[src/rtl/lsu_pkg.sv]
// Shared definitions for the load/store unit: funct3 encodings, FSM states,
// access-size decode and the fixed word mask mode driven to memory.
package lsu_pkg;

  localparam logic [2:0] F3_B  = 3'b000;
  localparam logic [2:0] F3_H  = 3'b001;
  localparam logic [2:0] F3_W  = 3'b010;
  localparam logic [2:0] F3_BU = 3'b100;
  localparam logic [2:0] F3_HU = 3'b101;

  localparam logic [1:0] MASK_WORD = 2'b10;

  typedef enum logic [1:0] {
    IDLE,
    READ,
    WRITE,
    RESP
  } lsu_state_t;

  typedef enum logic [1:0] {
    SZ_B,
    SZ_H,
    SZ_W
  } lsu_size_t;

  // Undefined encodings (011, 110, 111) decode as word accesses.
  function automatic lsu_size_t f3_size(input logic [2:0] f3);
    case (f3)
      F3_B, F3_BU: return SZ_B;
      F3_H, F3_HU: return SZ_H;
      default:     return SZ_W;
    endcase
  endfunction

endpackage

[src/rtl/lsu_byte_lane.sv]
// Combinational byte-lane logic: merges store data into a fetched word and
// extracts/extends load data from a word. No state, zero latency.
module lsu_byte_lane
  import lsu_pkg::*;
#(
  parameter int DATA_WIDTH = 32
) (
  input  logic [DATA_WIDTH-1:0] word,
  input  logic [DATA_WIDTH-1:0] wdata,
  input  logic [1:0]            offset,
  input  logic [2:0]            funct3,
  output logic [DATA_WIDTH-1:0] merged,
  output logic [DATA_WIDTH-1:0] extracted
);

  localparam int SHW = $clog2(DATA_WIDTH);

  logic [SHW-1:0]        sh;
  logic [DATA_WIDTH-1:0] lane_mask;
  logic [DATA_WIDTH-1:0] lane_data;
  logic [DATA_WIDTH-1:0] shifted;

  assign sh      = SHW'({offset, 3'b000});
  assign shifted = word >> sh;

  always_comb begin
    lane_mask = '0;
    lane_data = '0;
    case (f3_size(funct3))
      SZ_B: begin
        lane_mask = DATA_WIDTH'(8'hFF) << sh;
        lane_data = DATA_WIDTH'(wdata[7:0]) << sh;
      end
      SZ_H: begin
        lane_mask = DATA_WIDTH'(16'hFFFF) << sh;
        lane_data = DATA_WIDTH'(wdata[15:0]) << sh;
      end
      default: begin
        lane_mask = '1;
        lane_data = wdata;
      end
    endcase
    merged = (word & ~lane_mask) | (lane_data & lane_mask);
  end

  always_comb begin
    case (funct3)
      F3_B:    extracted = {{(DATA_WIDTH-8){shifted[7]}}, shifted[7:0]};
      F3_BU:   extracted = {{(DATA_WIDTH-8){1'b0}}, shifted[7:0]};
      F3_H:    extracted = {{(DATA_WIDTH-16){shifted[15]}}, shifted[15:0]};
      F3_HU:   extracted = {{(DATA_WIDTH-16){1'b0}}, shifted[15:0]};
      default: extracted = word;
    endcase
  end

endmodule

[src/rtl/load_store_unit.sv]
// Load/store unit: one request at a time, full-word memory accesses, RMW for sub-word stores;
// 2-cycle load/word store, 3-cycle sub-word store, response held until resp_ready. Option: LSU_MISALIGN_TRAP_EN.
module load_store_unit
  import lsu_pkg::*;
#(
  parameter int DATA_WIDTH    = 32,
  parameter int MEM_ADDR_SIZE = 13
) (
  input  logic                  clk,
  input  logic                  reset,
  input  logic                  req_valid,
  output logic                  req_ready,
  input  logic                  req_write,
  input  logic [2:0]            req_funct3,
  input  logic [DATA_WIDTH-1:0] req_addr,
  input  logic [DATA_WIDTH-1:0] req_wdata,
  output logic                  resp_valid,
  input  logic                  resp_ready,
  output logic [DATA_WIDTH-1:0] resp_rdata,
  output logic                  resp_error,
  output logic                  mem_read,
  output logic                  mem_write,
  output logic [1:0]            mem_maskmode,
  output logic                  mem_sext,
  output logic [DATA_WIDTH-1:0] mem_address,
  output logic [DATA_WIDTH-1:0] mem_write_data,
  input  logic [DATA_WIDTH-1:0] mem_read_data
);

  localparam logic [DATA_WIDTH-1:0] ADDR_MASK =
    ((DATA_WIDTH'(1) << (MEM_ADDR_SIZE + 2)) - DATA_WIDTH'(1)) & ~DATA_WIDTH'(3);

  lsu_state_t            state;
  logic                  write_q;
  logic [2:0]            funct3_q;
  logic [1:0]            offset_q;
  logic [DATA_WIDTH-1:0] wdata_q;
  logic                  mem_read_q;
  logic                  mem_write_q;

  lsu_size_t             req_size;
  logic                  trap;
  logic [DATA_WIDTH-1:0] eff_addr;
  logic [DATA_WIDTH-1:0] merged;
  logic [DATA_WIDTH-1:0] extracted;

  assign req_size = f3_size(req_funct3);

`ifdef LSU_MISALIGN_TRAP_EN
  assign trap     = (req_size == SZ_H && req_addr[0]) ||
                    (req_size == SZ_W && req_addr[1:0] != 2'b00);
  assign eff_addr = req_addr;
`else
  assign trap = 1'b0;
  // Misaligned halves/words silently drop the offending low address bits.
  always_comb begin
    eff_addr = req_addr;
    case (req_size)
      SZ_H:    eff_addr[0]   = 1'b0;
      SZ_W:    eff_addr[1:0] = 2'b00;
      default: eff_addr      = req_addr;
    endcase
  end
`endif

  assign req_ready    = (state == IDLE);
  assign resp_valid   = (state == RESP);
  assign mem_maskmode = MASK_WORD;
  assign mem_sext     = 1'b0;
  // Gating with reset kills a strobe in the very cycle reset is raised.
  assign mem_read     = mem_read_q & ~reset;
  assign mem_write    = mem_write_q & ~reset;

  lsu_byte_lane #(
    .DATA_WIDTH(DATA_WIDTH)
  ) u_byte_lane (
    .word      (mem_read_data),
    .wdata     (wdata_q),
    .offset    (offset_q),
    .funct3    (funct3_q),
    .merged    (merged),
    .extracted (extracted)
  );

  always_ff @(posedge clk) begin
    if (reset) begin
      state          <= IDLE;
      write_q        <= 1'b0;
      funct3_q       <= '0;
      offset_q       <= '0;
      wdata_q        <= '0;
      mem_read_q     <= 1'b0;
      mem_write_q    <= 1'b0;
      mem_address    <= '0;
      mem_write_data <= '0;
      resp_rdata     <= '0;
      resp_error     <= 1'b0;
    end else begin
      case (state)
        IDLE: begin
          if (req_valid) begin
            write_q     <= req_write;
            funct3_q    <= req_funct3;
            offset_q    <= eff_addr[1:0];
            wdata_q     <= req_wdata;
            mem_address <= eff_addr & ADDR_MASK;
            resp_rdata  <= '0;
            resp_error  <= 1'b0;
            if (trap) begin
              resp_error <= 1'b1;
              state      <= RESP;
            end else if (req_write && req_size == SZ_W) begin
              mem_write_data <= req_wdata;
              mem_write_q    <= 1'b1;
              state          <= WRITE;
            end else begin
              mem_read_q <= 1'b1;
              state      <= READ;
            end
          end
        end
        READ: begin
          mem_read_q <= 1'b0;
          if (write_q) begin
            mem_write_data <= merged;
            mem_write_q    <= 1'b1;
            state          <= WRITE;
          end else begin
            resp_rdata <= extracted;
            state      <= RESP;
          end
        end
        WRITE: begin
          mem_write_q <= 1'b0;
          state       <= RESP;
        end
        RESP: begin
          if (resp_ready) state <= IDLE;
        end
        default: state <= IDLE;
      endcase
    end
  end

endmodule

[config.mk]
export PLATFORM = asap7
export DESIGN_NAME = load_store_unit
export DESIGN_NICKNAME = d
export VERILOG_FILES = /design/src/rtl/lsu_pkg.sv /design/src/rtl/lsu_byte_lane.sv /design/src/rtl/load_store_unit.sv
export SDC_FILE = /design/constraint.sdc
export NUM_CORES = 1
export LEC_CHECK = 0
export BUFFER_PORTS_ARGS = -buffer_cell BUFx2_ASAP7_75t_R
export CORE_MARGIN = 3
export CORE_UTILIZATION = 55
export CORNER = WC
export DETAILED_ROUTE_END_ITERATION = 10
export PLACE_DENSITY = 0.83
export SLEW_MARGIN = 0
export SYNTH_ARGS = -nofsm -noshare
export SYNTH_HDL_FRONTEND = slang
export SYNTH_SLANG_ARGS = --single-unit
[constraint.sdc]
# times in ps, capacitances in fF
create_clock -name clk -period 880 [get_ports clk]
set_input_delay 44 -clock clk [delete_from_list [all_inputs] [get_ports clk]]
set_output_delay 44 -clock clk [all_outputs]
set_load 1 [all_outputs]
==> impl_metrics.json, run 1 <==
{
  "outcome": "completed",
  "mostFrequentLayoutCells": "BUFx2 (311), DFFHQNx1 (116), INVx1 (96)",
  "ys_top_cells_by_area": "DFFHQNx1 (33%), BUFx2 (9.0%), OA211x2 (8.9%)",
  "crit_path_end_kind": "flip-flop",
  "layout_commonest_cell": "BUFx2",
  "rows": 50,
  "final_layout_size_suffix_gt1_share_pct": 49.4,
  "avgRoutedWirePerCell_microns": 2.56,
  "ys_seq_area_share_pct": 33.4,
  "slowest_delay_ps": 180,
  "cts-htree-levels": 4,
  "slew_headroom_pct": 18.4,
  "fin_skew_ps": 7.78,
  "worst_slew_pin_slew_ps": 261,
  "peakVddDrop_v": 0.00129,
  "globalplace.congestion": 0.593,
  "seqPwrFrac_pct": 38.3,
  "clkPwrFrac_pct": 35.9,
  "netSwitchingFraction_pct": 27.8,
  "nets": 1179,
  "post-cts-setup-buffer-count": 0,
  "die_area_sq_um": 390,
  "ys_types": 38,
  "synth-warning-count": 1,
  "setup_tns_ps": 0,
  "final-setup-viol-count": 0,
  "cts_sinks": 119,
  "power.density_nw_per_um2": 3280,
  "max_freq_mhz": 1730,
  "worstPathRequired_ps": 979,
  "switchingPower_uw": 113,
  "stdcell_count": 1188,
  "detail-route-antenna-nets": 0,
  "ys_seq_elements": 119,
  "worstPathMaxFanout": 33,
  "hp-class": "in -> reg",
  "worstPathArrival_ps": 678,
  "crit_path_end": "resp_rdata[17]",
  "area_growth_pct": 19.6,
  "critPathLaunchType": "flip-flop",
  "synthCells": 877,
  "start_util_pct": 56.1,
  "core_area_sq_um": 185,
  "grtUsageTotal_pct": 8.98,
  "critical-path-slowest-cell": "DFFHQNx2",
  "power_frac_comb_pct": 25.8,
  "rsz0062_at_grt": "no",
  "critical_path.cell_chain": "INVx2, AO21x1, AO221x1, AND5x2, AO221x2",
  "fin_crit_sh_pct": 65.8,
  "viasPerCell": 7.47,
  "leakage_uw": 1.58,
  "ff2ff_setup_slack_ps": 301,
  "drcViolationCount": 0,
  "io_buffers": 167,
  "worstRegToRegCells": 5,
  "slew_violations": 0,
  "cts_tree": "built",
  "routed_wl_mm": 3.05,
  "netlist.area_leader.share_pct": 33.4,
  "io_pins": 208,
  "via_count": 8880,
  "hpwlAfterDp_mm": 2.20,
  "cts_made_buffers": 17,
  "startpoint": "offset_q[1]",
  "clock-root-buffer": "BUFx4",
  "synth_flop_cell": "DFFHQNx1",
  "grt_max_degree": 59,
  "num_antenna_cells": 0,
  "grt_pass1_vias": 7861,
  "r2r-start": "offset_q[1]",
  "r2r_end": "resp_rdata[17]",
  "grt_pass1_wl_mm": 4.41,
  "cts.reportedPaths.clkPinSlew_ps": 21,
  "ys_async_sr_fraction_pct": 0,
  "synth_area_leader_cell": "DFFHQNx1",
  "worstSetupPathType": "reg -> reg",
  "max_cap_viol_count": 0,
  "firstDrtPassIters": 4,
  "drt_iter0_drc": 234,
  "syn_avg_cell_area_sq_um": 0.119,
  "dp.cells": 1022,
  "gr-total-overflow": 0,
  "die_x_microns": 19.7,
  "p_int_uw": 293,
  "die_y_microns": 19.7,
  "hold_violations": 0,
  "insertion_delay_ps": 124,
  "clk_path_buf_depth": 2,
  "fin_crit_ps": 579,
  "netlist_area_sq_um": 104
}
==> worst min-delay path by stage <==
| stage | startpoint | end | slack (ps) | cells after the start |
|---|---|---|---|---|
| 6_report | mem_read_data[26] | resp_rdata[26] | 3 | 3 |
| 5_1_grt | mem_read_data[7] | resp_rdata[7] | 0.4 | 3 |
| 4_1_cts | req_wdata[11] | wdata_q[11] | 0.3 | 3 |
| 3_5_place_dp | mem_write_data[11] | mem_write_data[11] | 93 | 2 |
| 3_3_place_gp | mem_write_data[25] | mem_write_data[25] | 93 | 2 |
| 2_1_floorplan | mem_read_data[20] | resp_rdata[20] | 63 | 1 |
==> power by group through the flow <==
stage / Combinational [uW] / Clock (uW) / Sequential (uW)
after floorplan: 85.9 / 0 / 156
after global placement: 95.5 / 0 / 160
after detailed placement: 96.3 / 0 / 160
after CTS: 104 / 146 / 156
after global routing: 111 / 151 / 157
final: 105 / 146 / 156
==> state kept, by name (all words and copies together) (netlist names) <==
| register | cells |
|---|---|
| mem_write_data | 32 |
| resp_rdata | 32 |
| wdata_q | 32 |
| mem_address | 13 |
| funct3_q | 3 |
| offset_q | 2 |
| state | 2 |
| mem_read_q | 1 |
| mem_write_q | 1 |
| write_q | 1 |
==> repair_timing <==
| action | CTS | global route |
|---|---|---|
| setup endpoints to repair | 0 | 0 |
| hold endpoints to repair | 107 | 13 |
| hold buffers | 121 | 13 |
| resized for setup | 0 | 0 |
==> cells by family after synthesis <==
logic type      share of synthesized area (%)
compound gates                           32.0
xor+xnor                                0.154
flops                                    33.4
buf+inv                                  15.5
other cells                            0.0841
simple gates                             18.8
==> final cells by class <==
| type | count | area [sq um] |
|---|---|---|
| flip-flops and latches | 119 | 34.7 |
| well taps | 100 | 2.92 |
| inverters | 101 | 4.49 |
| fillers | 937 | 60.8 |
| clock buffers | 28 | 5.15 |
| repair buffers | 310 | 22.7 |
| tie cells | 23 | 1.01 |
| multi-input cells | 503 | 53.0 |
| clock inverters | 4 | 0.292 |
==> metrics by stage <==
stage / setup WS, ps / util, % / total power, uW / cell area [sq um] / hold WS [ps]
after CTS: 311 / 66.6 / 406 / 123 / 0.305
after floorplan: 485 / - / 242 / 105 / 62.5
after global placement: 315 / 58.9 / 255 / 109 / 93.0
final: 301 / 67.1 / 408 / 124 / 3.36
after detailed placement: 311 / 58.9 / 256 / 109 / 93.3
after global routing: 287 / 67.1 / 419 / 124 / 0.377
==> per-layer routing <==
layer | up-vias | wire length, microns | share of wire, % | global-route usage, %
M6 | 0 | 0 | 0 | 0
M4 | 144 | 534 | 18 | 5.31
M3 | 815 | 1350 | 44 | 17.0
M7 | - | 0 | 0 | 0
M2 | 4585 | 959 | 31 | 18.5
M5 | 0 | 202 | 6.6 | 3.27
M1 | 3336 | - | - | -
==> synthesized netlist by cell type (14+ instances only) <==
cell type	n
OR3x1	37
AOI21x1	15
AO21x1	51
AO32x1	17
OA211x2	79
NOR2x1	30
OR2x2	26
OAI21x1	34
AO221x1	21
INVx1	97
AND2x2	19
NAND2x1	69
AND3x1	14
DFFHQNx1	119
BUFx3	17
BUFx2	129
OA21x2	36
==> critical path: cells and delay by family (launching register included) <==
kind / cells / cell delay (ps)
flops: 1 / 180
simple gates: 1 / 92
compound gates: 3 / 167
buf+inv: 1 / 109
(Power assumes the default switching activity.)
==> run 2, diff against run 1 <==
==> constraint.sdc (replaced) <==
# times in ps, capacitances in fF
create_clock -name clk -period 558 [get_ports clk]
set_input_delay 27.9 -clock clk [delete_from_list [all_inputs] [get_ports clk]]
set_output_delay 27.9 -clock clk [all_outputs]
set_load 1 [all_outputs]
==> impl_metrics.json, run 2 (same netlist as run 1, synthesis figures left out) <==
{
  "die_x_microns": 19.7,
  "detail-route-antenna-nets": 0,
  "final-setup-viol-count": 0,
  "slew_headroom_pct": 25.1,
  "cts.reportedPaths.clkPinSlew_ps": 22,
  "critPathTopFamily": "buffers and inverters",
  "start_util_pct": 56.1,
  "final_layout_size_suffix_gt1_share_pct": 51.3,
  "firstDrtPassIters": 4,
  "globalplace.congestion": 0.593,
  "hpwlAfterDp_mm": 2.23,
  "clk_path_buf_depth": 2,
  "rsz0062_at_grt": "no",
  "setup_slack_ps": 65.2,
  "leakage_uw": 1.65,
  "drcViolationCount": 0,
  "grt_pass1_vias": 8136,
  "fin_skew_ps": 7.59,
  "area_growth_pct": 23.8,
  "rows": 50,
  "pre_cts_slack_ps": 78.6,
  "slowest_delay_ps": 119,
  "r2r-start": "state[0]",
  "grt_max_degree": 57,
  "layout_commonest_cell": "BUFx2",
  "grt_pass1_wl_mm": 4.58,
  "viasPerCell": 7.42,
  "critical_path.cell_chain": "INVx2, AND2x2, BUFx6f, NOR2x1, OR3x1, OAI21x1, BUFx2",
  "max_freq_mhz": 2030,
  "worstRegToRegCells": 7,
  "max_cap_viol_count": 0,
  "worstPathArrival_ps": 595,
  "critPathBufInv": 3,
  "slew_violations": 0,
  "drt_iter0_drc": 367,
  "fillers": 935,
  "routed_wl_mm": 3.13,
  "stdcell_count": 1231,
  "die_area_sq_um": 390,
  "io_pins": 208,
  "ff2ff_setup_slack_ps": 65,
  "setup_tns_ps": 0,
  "worst_slew_pin_slew_ps": 240,
  "hold_violations": 0,
  "cts_sinks": 119,
  "gr-total-overflow": 0,
  "startpoint": "state[0]",
  "worstPathMaxFanout": 36,
  "critPathLaunchType": "flip-flop",
  "num_antenna_cells": 0,
  "grtUsageTotal_pct": 9.32,
  "core_area_sq_um": 185,
  "crit_path_end_kind": "flip-flop",
  "nets": 1222,
  "mostFrequentLayoutCells": "BUFx2 (348), DFFHQNx1 (116), INVx1 (96)",
  "outcome": "completed",
  "utilization_pct": 69.5,
  "worstPathRequired_ps": 660,
  "seq_area_sq_um": 34.7,
  "post-cts-setup-buffer-count": 0,
  "cts_tree": "built",
  "critical-path-slowest-cell": "DFFHQNx1",
  "min_from": "mem_read_data[14]",
  "fin_crit_sh_pct": 88.3,
  "top_regs": "mem_write_data x32, resp_rdata x32, wdata_q x32",
  "multi_input_area_sq_um": 53.0,
  "die_y_microns": 19.7,
  "insertion_delay_ps": 123,
  "avgRoutedWirePerCell_microns": 2.54,
  "hold_depth": 5,
  "peakVddDrop_v": 0.00249,
  "cts_made_buffers": 17,
  "hp-class": "in -> reg",
  "crit_cells": 7,
  "cts-htree-levels": 4,
  "clock-root-buffer": "BUFx4",
  "dp.cells": 1032,
  "power.density_nw_per_um2": 5370,
  "fin_crit_ps": 493,
  "worstSetupPathType": "reg -> reg",
  "timing.hold.ws_ps": 3.98,
  "io_buffers": 167,
  "via_count": 9133
}
## run 2: per-stage QoR
| stage | power [uW] | instance area [sq um] |
|---|---|---|
| 5_1_grt | 709 | 129 |
| 3_5_place_dp | 405 | 110 |
| 2_1_floorplan | 381 | 105 |
| 4_1_cts | 690 | 128 |
| 6_report | 692 | 129 |
| 3_3_place_gp | 403 | 110 |
## run 2: path summary, 6_finish.rpt
kind | to
setup reg to reg | mem_write_data[14]
hold reg to reg | mem_write_data[29]
setup / recovery | mem_write_data[14]
hold / removal | resp_rdata[14]
## run 2: power breakdown
part	switching (uW)	internal (uW)	total [uW]
logic	84.6	86.9	173
clock network	86.8	188	275
registers	14.9	229	245
## run 2: cell type report
| class | count | area share [%] |
|---|---|---|
| tie | 23 | 0.782 |
| timing repair buffer | 353 | 20.2 |
| clock buffer | 28 | 4.85 |
| multi-input combinational | 503 | 41.2 |
| sequential | 119 | 27.0 |
| clock inverter | 4 | 0.272 |
| tap | 100 | 2.27 |
| inverter | 101 | 3.49 |
## run 2: what timing repair did
action                                 4_1_cts  5_1_grt
endpoints found under the hold margin      112        5
resized for setup                            0        0
hold buffers                               162        5
## run 2: tightest hold or removal path, cell delays in order
cell,delay (ps)
BUFx2,33
NAND2x1,18
OA21x2,27
AO21x1,28
AOI21x1,13
## run 2: layer usage
metal | up-vias | global-route usage, % | wire (microns)
M1 | 3422 | - | -
M6 | 0 | 0.186 | 2
M4 | 133 | 5.17 | 526
M3 | 829 | 17.9 | 1430
M5 | 2 | 3.20 | 188
M2 | 4747 | 19.2 | 987
M7 | - | 0 | 0
==> run 3, diff against run 2 <==
--- a/config.mk
+++ b/config.mk
@@ -6,11 +6,14 @@
 export NUM_CORES = 1
 export LEC_CHECK = 0
 export BUFFER_PORTS_ARGS = -buffer_cell BUFx2_ASAP7_75t_R
+export CELL_PAD_IN_SITES_DETAIL_PLACEMENT = 1
+export CELL_PAD_IN_SITES_GLOBAL_PLACEMENT = 1
 export CORE_MARGIN = 3
-export CORE_UTILIZATION = 55
+export CORE_UTILIZATION = 42
 export CORNER = WC
 export DETAILED_ROUTE_END_ITERATION = 10
-export PLACE_DENSITY = 0.83
+export PLACE_DENSITY_LB_ADDON = 0.1
+export SKIP_CTS_REPAIR_TIMING = 1
 export SLEW_MARGIN = 0
 export SYNTH_ARGS = -nofsm -noshare
 export SYNTH_HDL_FRONTEND = slang
==> impl_metrics.json, run 3 (same netlist as run 1, synthesis figures left out) <==
{
  "slew_violations": 0,
  "fin_crit_ps": 477,
  "power.density_nw_per_um2": 5410,
  "outcome": "completed",
  "drcViolationCount": 0,
  "stdcell_count": 1265,
  "cts-htree-levels": 4,
  "via_count": 9103,
  "dp.cells": 1047,
  "die_y_microns": 21.7,
  "cts_sinks": 119,
  "rows": 57,
  "r2r_end": "resp_rdata[31]",
  "final-setup-viol-count": 0,
  "avgRoutedWirePerCell_microns": 2.85,
  "nets": 1242,
  "final_layout_size_suffix_gt1_share_pct": 52.1,
  "drt_iter0_drc": 204,
  "rsz0062_at_grt": "no",
  "area_growth_pct": 25.9,
  "fin_skew_ps": 8.13,
  "max_freq_mhz": 2100,
  "worstPathMaxFanout": 16,
  "p_total_uw": 708,
  "hp-class": "in -> reg",
  "hpwlAfterDp_mm": 2.65,
  "grt_max_degree": 51,
  "worstRegToRegCells": 5,
  "startpoint": "state[1]",
  "cts_tree": "built",
  "cts_made_buffers": 17,
  "max_cap_viol_count": 0,
  "timing.hold.ws_ps": 3.83,
  "ff2ff_setup_slack_ps": 81,
  "viasPerCell": 7.20,
  "hold_violations": 0,
  "layout_commonest_cell": "BUFx2",
  "multi_input_area_sq_um": 53.0,
  "critPathLaunchType": "flip-flop",
  "start_util_pct": 43.1,
  "cts.reportedPaths.clkPinSlew_ps": 24,
  "seq_area_sq_um": 34.7,
  "setup_tns_ps": 0,
  "insertion_delay_ps": 124,
  "crit_path_end": "resp_rdata[31]",
  "firstDrtPassIters": 4,
  "routed_wl_mm": 3.61,
  "globalplace.congestion": 0.557,
  "leakage_uw": 1.69,
  "top_regs": "mem_write_data x32, resp_rdata x32, wdata_q x32",
  "slew_headroom_pct": 22.8,
  "grtUsageTotal_pct": 8.18,
  "worstPathArrival_ps": 581,
  "r2r-start": "state[1]",
  "worstPathRequired_ps": 662,
  "io_pins": 208,
  "io_buffers": 167,
  "fillers": 1798,
  "mostFrequentLayoutCells": "BUFx2 (369), DFFHQNx1 (116), INVx1 (96)",
  "gr-total-overflow": 0,
  "die_area_sq_um": 472,
  "detail-route-antenna-nets": 0,
  "clock-root-buffer": "BUFx4",
  "clk_path_buf_depth": 2,
  "worstSetupPathType": "reg -> reg",
  "num_antenna_cells": 0,
  "crit_path_end_kind": "flip-flop",
  "worst_slew_pin_slew_ps": 247,
  "peakVddDrop_v": 0.00225,
  "die_x_microns": 21.7,
  "grt_pass1_vias": 7642,
  "fin_crit_sh_pct": 85.5,
  "grt_pass1_wl_mm": 4.79,
  "core_area_sq_um": 241
}
-- run 3: cell type report --
type / count / area share, %
multi-input combinational: 503 / 40.5
sequential: 119 / 26.5
inverter: 101 / 3.44
timing repair buffer: 373 / 21.0
tie: 23 / 0.769
clock buffer: 28 / 4.91
tap: 114 / 2.54
clock inverter: 4 / 0.267
-- run 3: power breakdown --
| part | total (uW) | internal (uW) | switching [uW] |
|---|---|---|---|
| clock network | 284 | 195 | 89.6 |
| logic | 180 | 90.5 | 88.6 |
| registers | 243 | 229 | 13.9 |
-- run 3: worst min path at each step --
| stage | end | from | depth (start not counted) | slack (ps) |
|---|---|---|---|---|
| after global routing | resp_rdata[14] | mem_read_data[14] | 5 | 0.4 |
| after floorplan | resp_rdata[20] | mem_read_data[20] | 1 | 46 |
| final | resp_rdata[14] | mem_read_data[14] | 5 | 4 |
| after detailed placement | resp_rdata[31] | mem_read_data[31] | 2 | 81 |
| after global placement | resp_rdata[31] | mem_read_data[31] | 2 | 81 |
| after CTS | resp_rdata[31] | mem_read_data[31] | 2 | -53 |
-- run 3: routing by layer --
metal	global-route usage (%)	wire length (microns)	vias up
M5	3.36	187	12
M3	14.9	1640	544
M7	0	0	-
M1	-	-	3462
M2	16.8	1340	4955
M6	0	1	4
M4	5.23	435	126
-- run 3: stage by stage --
| step | worst slack [ps] | cell area [sq um] | util (%) |
|---|---|---|---|
| floorplan | 163 | 105 | - |
| global placement | 107 | 111 | 45.9 |
| detailed placement | 103 | 111 | 45.9 |
| CTS | 101 | 117 | 48.7 |
| global route | 64.5 | 131 | 54.3 |
| finish | 80.9 | 131 | 54.3 |
-- run 3: worst max-delay path, cell delays in order, from the launching register on --
cell and delay [ps]:
DFFHQNx1 113, BUFx2 59, AND3x2 72, AND3x1 109, AO221x1 69, BUFx2 28
